<file path="src/rtl/demux_32bits_4saidas.sv">
// rtl/demux_32bits_4saidas.sv - registered 1-to-4 demux with single-entry buffer and valid/ready per output
module demux_32bits_4saidas #(
    parameter int LARGURA      = 32,
    parameter int LARGURA_CONT = 16
) (
    input  logic                    clock,
    input  logic                    reset,
    input  logic [LARGURA-1:0]      entrada,
    input  logic [1:0]              key,
    input  logic                    valid_entrada,
    output logic                    pronto_entrada,
    output logic [LARGURA-1:0]      saida1,
    output logic [LARGURA-1:0]      saida2,
    output logic [LARGURA-1:0]      saida3,
    output logic [LARGURA-1:0]      saida4,
    output logic                    valid_saida1,
    output logic                    valid_saida2,
    output logic                    valid_saida3,
    output logic                    valid_saida4,
    input  logic                    pronto_saida1,
    input  logic                    pronto_saida2,
    input  logic                    pronto_saida3,
    input  logic                    pronto_saida4,
    output logic [LARGURA_CONT-1:0] contador
);

    typedef enum logic {
        VAZIO = 1'b0,
        CHEIO = 1'b1
    } estado_e;

    estado_e                 estado_q [4];
    estado_e                 estado_d [4];
    logic [LARGURA-1:0]      dado_q   [4];
    logic [LARGURA-1:0]      dado_d   [4];
    logic [LARGURA_CONT-1:0] cont_q;
    logic [LARGURA_CONT-1:0] cont_d;

    logic [3:0] cheio;
    logic [3:0] pronto_v;
    logic [3:0] dreno;
    logic [3:0] aceita_ch;
    logic       aceita;

    // Flatten per-channel state into vectors so the handshake can be indexed by key
    always_comb begin
        cheio = '0;
        for (int i = 0; i < 4; i++) begin
            cheio[i] = (estado_q[i] == CHEIO);
        end
    end

    assign pronto_v = {pronto_saida4, pronto_saida3, pronto_saida2, pronto_saida1};
    assign dreno    = cheio & pronto_v;

    // A full buffer can still take a new word if its consumer is draining it this cycle
    assign pronto_entrada = !cheio[key] || pronto_v[key];
    assign aceita         = valid_entrada && pronto_entrada;

    // One-hot of the channel receiving a word this cycle
    always_comb begin
        aceita_ch = '0;
        if (aceita) begin
            aceita_ch[key] = 1'b1;
        end
    end

    // Per-channel EMPTY/FULL next state, buffer load and accepted-word counter
    always_comb begin
        for (int i = 0; i < 4; i++) begin
            estado_d[i] = estado_q[i];
            dado_d[i]   = dado_q[i];
            case (estado_q[i])
                VAZIO: begin
                    if (aceita_ch[i]) begin
                        estado_d[i] = CHEIO;
                        dado_d[i]   = entrada;
                    end
                end
                CHEIO: begin
                    // Accept while full only happens together with a drain: replace, stay full
                    if (aceita_ch[i]) begin
                        dado_d[i] = entrada;
                    end else if (dreno[i]) begin
                        estado_d[i] = VAZIO;
                    end
                end
                default: begin
                    estado_d[i] = VAZIO;
                end
            endcase
        end
        cont_d = cont_q + {{(LARGURA_CONT-1){1'b0}}, aceita};
    end

    // State registers; reset discards any buffered words immediately
    always_ff @(posedge clock or negedge reset) begin
        if (!reset) begin
            for (int i = 0; i < 4; i++) begin
                estado_q[i] <= VAZIO;
                dado_q[i]   <= '0;
            end
            cont_q <= '0;
        end else begin
            for (int i = 0; i < 4; i++) begin
                estado_q[i] <= estado_d[i];
                dado_q[i]   <= dado_d[i];
            end
            cont_q <= cont_d;
        end
    end

    assign saida1       = dado_q[0];
    assign saida2       = dado_q[1];
    assign saida3       = dado_q[2];
    assign saida4       = dado_q[3];
    assign valid_saida1 = cheio[0];
    assign valid_saida2 = cheio[1];
    assign valid_saida3 = cheio[2];
    assign valid_saida4 = cheio[3];
    assign contador     = cont_q;

endmodule
</file>
<file path="config.mk">
export PLATFORM = ihp-sg13g2
export DESIGN_NAME = demux_32bits_4saidas
export DESIGN_NICKNAME = d
export VERILOG_FILES = /design/src/rtl/demux_32bits_4saidas.sv
export SDC_FILE = /design/constraint.sdc
export NUM_CORES = 1
export LEC_CHECK = 0
export BUFFER_PORTS_ARGS = -buffer_cell sg13g2_buf_4
export CAP_MARGIN = 0
export CELL_PAD_IN_SITES_DETAIL_PLACEMENT = 1
export CELL_PAD_IN_SITES_GLOBAL_PLACEMENT = 1
export CORE_ASPECT_RATIO = 1.4
export CORE_MARGIN = 20
export CORE_UTILIZATION = 48
export CTS_BUF_LIST = sg13g2_buf_2
export CTS_CLUSTER_SIZE = 6
export DETAILED_ROUTE_END_ITERATION = 6
export HOLD_SLACK_MARGIN = 0.15
export MAX_ROUTING_LAYER = Metal4
export PLACE_DENSITY = 0.9
export RECOVER_POWER = 100
export SYNTH_ARGS = -nofsm -noshare
export SYNTH_HDL_FRONTEND = slang
export SYNTH_SLANG_ARGS = --single-unit
</file>
<file path="constraint.sdc">
create_clock -name clock -period 1.9 [get_ports clock]
set_input_delay 0.095 -clock clock [delete_from_list [all_inputs] [get_ports clock]]
set_output_delay 0.095 -clock clock [all_outputs]
set_load 0.02 [all_outputs]
</file>
After elaboration in Yosys (flattened, before gate mapping)
Index checks and enable logic that the tools add are counted.
W data, S select, Z words.
Storage, ports and cells
  word-level logic and storage cells: 48
  register bits after elaboration: 148
  output and inout bits: 149
  input bits: 41
Cells by class
  bitwise logic cells: 5
  reduce and logical (&&, ||, !) cells: 4
  add/subtract/negate cells: 1
  multiplexer cells: 27
  $lt $le $gt $ge: 2
Operators with widths (number)
  $mux W32: 4
  $add A16 B1 Y16: 1
  $mux W1: 15
  $pmux W1 S2: 4
  $and A4 B4 Y4: 1
  $bmux W1 S2: 2
  $mux W4: 1
  $not A1 Y1: 4
  $lt A2 B3 Y1 const B: 1
  $demux W1 S2: 1
  $ge A2 B1 Y1 const B: 1
  $logic_and A1 B1 Y1: 2
  $logic_not A1 Y1: 1
  $logic_or A1 B1 Y1: 1

Logic depth before layout (Yosys ltp)
  depth in word-level cells: 8
  gate-level depth with buffers: 5
  mapped depth without buffers: 5

Worst setup path before layout
Ideal clock, no wire load.
  path type: register -> register
  start point: register estado_q, in the netlist valid_saida1
  end point: register dado_q, in the netlist saida1[0]
  data required time: 1.778 ns
  arrival: 0.962 ns
  setup slack: 0.815 ns
  period minus slack after synthesis: 1.085 ns
  buffers on the path: 1
  setup time: 0.122 ns
  cell stages (with the launch flop): 5
  cells stage by stage: dfrbpq_1 > nor2b_1 > nor4_2 > buf_8 > mux2_1
On the way
  cells in the longest elaborated chain, start to end: 6
RTL lines
  start, declared: line 32  | estado_e estado_q [4];
  start signal, assigned by index: line 106  | estado_q[i] <= estado_d[i];
  $bmux W1 S2: line 57  | assign pronto_entrada = !cheio[key] || pronto_v[key];
  $mux W1 (implied by the code): line 57
  $logic_not A1 Y1: line 57
  $logic_or A1 B1 Y1: line 57
  $logic_and A1 B1 Y1: line 58  | assign aceita = valid_entrada && pronto_entrada;
  $mux W4: line 63  | if (aceita) begin
  end signal, assigned by index: line 107  | dado_q[i] <= dado_d[i];
  end, declared: line 34  | logic [LARGURA-1:0] dado_q [4];
Every way passes these cells. The select of a mux whose other input is x is not followed.
A chain may end at the register's enable or synchronous reset.

Worst setup path after layout
  start point: register estado_q, in the netlist valid_saida1
  end point: register dado_q, in the netlist saida1[23]
The elaborated chain is that of the path after synthesis.

==> summary.md <==
| Metric | Value |
|---|---|
| Outcome | `complete, but fails checks` |
| Failing checks | `fanout limit` |
| Mapped Area | `0.01062 mm2` |
| RSZ-0062 raised after global routing | `no` |
| Top cell type's share of synthesized area | `68.30%` |
| Cts bufs inserted | `49` |
| Ranking of synthesized cells by area | `dfrbpq_1, mux2_1, buf_8` |
| Flop-to-flop setup slack | `360 ps` |
| Layout area overhead | `27.35%` |
| Metal3 routed WL | `10,690 um` |
| Lkg Pwr | `522.7 nW` |
| Well Taps | `0` |
| Max-Cap Viols | `0` |
| Tcrit/Tclk final | `81.14%` |
| Top cells by count, synth | `dfrbpq_1, mux2_1, buf_8` |
| WL/cell | `40.54 um` |
| TritonCTS clock tree | `done` |
| GRT overflow | `0` |
| Port Buffers | `189` |
| Netlist cell types | `25` |
| DP Wirelength | `20,220 um` |
| Vias | `4,214` |
| Mean Syn Cell Area | `29.90 um2` |
| Pre-antenna DRT Iters | `4` |
| Largest net degree at the start of global routing | `17` |
| GP Congestion | `0.7260` |
| Req. time, crit path | `2210 ps` |
| Initial antenna violation count | `0` |
| Routed Wire Length | `27,730 um` |
| FMAX | `0.6486 GHz` |
| Worst ir drop on vdd | `8246 uV` |
| Post-route minimum period | `1542 ps` |
| CTS sink cnt | `148` |
| Mapped Cells | `355` |
| Synthesized flop and latch total | `148` |
| Footprint of the multi-input gates | `0.002979 mm2` |
| Dpl ws | `582.8 ps` |
| Finished Cell Area | `0.01352 mm2` |
| Fillers | `1,216` |
| Root Driver | `buf_2` |
| Gr usage total | `14.72%` |
| Final std cells w/o fill | `684` |
| Starting Density | `49.82%` |
| Nets | `715` |
| Number of max-fanout violations in the final report | `1` |
| Actual slew at the worst max-slew pin | `689.4 ps` |
| Crit start category | `flop` |
| Number of global-route vias before repair | `4,671` |
| Setup bufs post-CTS | `0` |
| Core area | `0.02131 mm2` |
| # diodes | `0` |
| Mapped Nets | `396` |
| Peak fanout along the critical path | `8` |
| Max transition margin | `72.51%` |
| Area after DPL | `0.01343 mm2` |
| DRT antenna net count | `0` |
| DRC errors left | `0` |
| Wire length on Metal2 | `16,380 um` |
| Share of layout cells above drive strength 1 | `13.30%` |
| Top-count cell post-synth | `dfrbpq_1` |
| Worst Hold Endpoint | `saida1[12]` |
| Clock Tree Buf Depth | `3` |
| Worst r2r dst | `saida1[23]` |
| Setup TNS | `0 ps` |
| Worst Reg-to-Reg Cells | `5` |
| Metal4 wire length | `658 um` |
| Die Width | `165.7 um` |
| Power per cell area | `595.4 mW/mm2` |
| CP Class | `flop to flop` |
| Initial DRC count | `199` |
| Top Ports | `190` |
| Hold WC Path Type | `primary input to flop` |
| Slew Limit Fails | `0` |
| Die Span Y | `216.0 um` |
| Final setup violation count | `0` |
| Arrival @ worst endpoint | `1860 ps` |
| Latest clock arrival within the worst-skew pair | `450 ps` |
| Synth area leader | `dfrbpq_1` |
| DR vias/cell | `6.161` |
| Min-delay src | `entrada[12]` |
| WHS Path Cells | `3` |
| Final Hold Fails | `0` |
| Placed cell count | `579` |
| Setup Skew | `30.38 ps` |
| Die Area | `0.03578 mm2` |
| Main synth FF type | `dfrbpq_1` |
| FP Rows | `45` |
| Reg clk slew, reported paths | `80 ps` |
| FF-to-FF Start | `valid_saida1` |
| Crit end category | `flop` |
| Setup ws final | `358.3 ps` |
| H-tree Lvls | `5` |
| Sequential cell area fraction in the yosys report | `68.30%` |
| FF/Latch Area | `0.007250 mm2` |
| First-pass GRT wire length | `40,660 um` |
| Yosys Warn Count | `1` |
where the power goes:
group	switching, mW	internal [mW]
clock	0.803	0.528
combinational	0.857	0.625
sequential	0.275	4.96
what timing repair did:
action                                  4_1_cts  5_1_grt
endpoints found under the setup margin        0        0
gates resized for setup                       0        0
hold endpoints to repair                    180        0
hold buffers                                 44        0
placed cells by master, fill, tap and decap left out:
| cell type | n |
|---|---|
| nand3_1 | 3 |
| buf_2 | 49 |
| inv_2 | 1 |
| mux4_1 | 1 |
| xnor2_1 | 9 |
| inv_1 | 18 |
| nor4_1 | 9 |
| dlygate4sd3_1 | 44 |
| buf_4 | 39 |
| or2_1 | 2 |
| nor2_1 | 1 |
| nor3_2 | 1 |
| nand2_1 | 5 |
| buf_1 | 199 |
| inv_4 | 1 |
| dfrbpq_1 | 148 |
| nand2b_1 | 2 |
| nand4_1 | 4 |
| xor2_1 | 7 |
| o21ai_1 | 2 |
| nor2b_1 | 4 |
| and2_1 | 1 |
| mux2_1 | 128 |
| nor3_1 | 5 |
| or3_1 | 1 |
state kept, by name (all words and copies together), names as in the netlist:
signal        cells
contador         16
saida1           32
saida2           32
saida3           32
saida4           32
valid_saida1      1
valid_saida2      1
valid_saida3      1
valid_saida4      1
critical path, cell delays in order, from the launching register on:
cell	delay, ps
dfrbpq_1	190
nor2b_1	90
nor4_1	330
buf_1	280
buf_1	280
mux2_1	230
cell families (layout without fill, tap and decap cells):
| group | count (synthesis) | count (layout) | synth area share, % |
|---|---|---|---|
| AND/OR/NAND/NOR | 38 | 38 | 3.743 |
| XOR/XNOR | 16 | 16 | 2.188 |
| AO/OA/AOI/OAI | 2 | 2 | 0.1709 |
| buffers and inverters | 22 | 351 | 3.367 |
| flip-flops | 148 | 148 | 68.30 |
| multiplexers | 129 | 129 | 22.24 |
final cells by class:
| type | count | share of cell area, % |
|---|---|---|
| Inverter | 8 | 0.3758 |
| Timing Repair Buffer | 282 | 20.19 |
| Multi-Input combinational cell | 185 | 22.04 |
| Clock inverter | 12 | 0.4832 |
| Clock buffer | 49 | 3.288 |
| Sequential cell | 148 | 53.63 |
per-stage QoR:
| step | hold slack (ps) | util (%) | total power [mW] |
|---|---|---|---|
| after CTS | 224.9 | 68.79 | 8.456 |
| after global routing | 157.5 | 63.44 | 8.365 |
| after global placement | 272.6 | 63.02 | 7.052 |
| after detailed placement | 289.7 | 63.02 | 7.142 |
| after floorplan | 176.3 | - | 6.012 |
| final | 228.8 | 63.44 | 8.049 |
worst max path at each step:
stage	startpoint	endpoint	slack [ps]	cells past startpoint
final	valid_saida1	saida1[23]	360	5
after global routing	valid_saida4	saida4[25]	210	4
after CTS	valid_saida2	pronto_entrada	380	4
after detailed placement	contador[0]	contador[11]	580	5
after global placement	valid_saida2	saida2[24]	620	5
after floorplan	valid_saida1	saida1[0]	820	4
layer usage:
metal   vias to the layer above  share of wire [%]  GRT usage (%)
Metal1                     2021                  -              -
Metal5                        -                  0              -
Metal2                     2119                 59          29.78
Metal4                        0                2.4         0.5844
Metal3                       74                 39          14.03
Power figures use the tool's default switching activity.
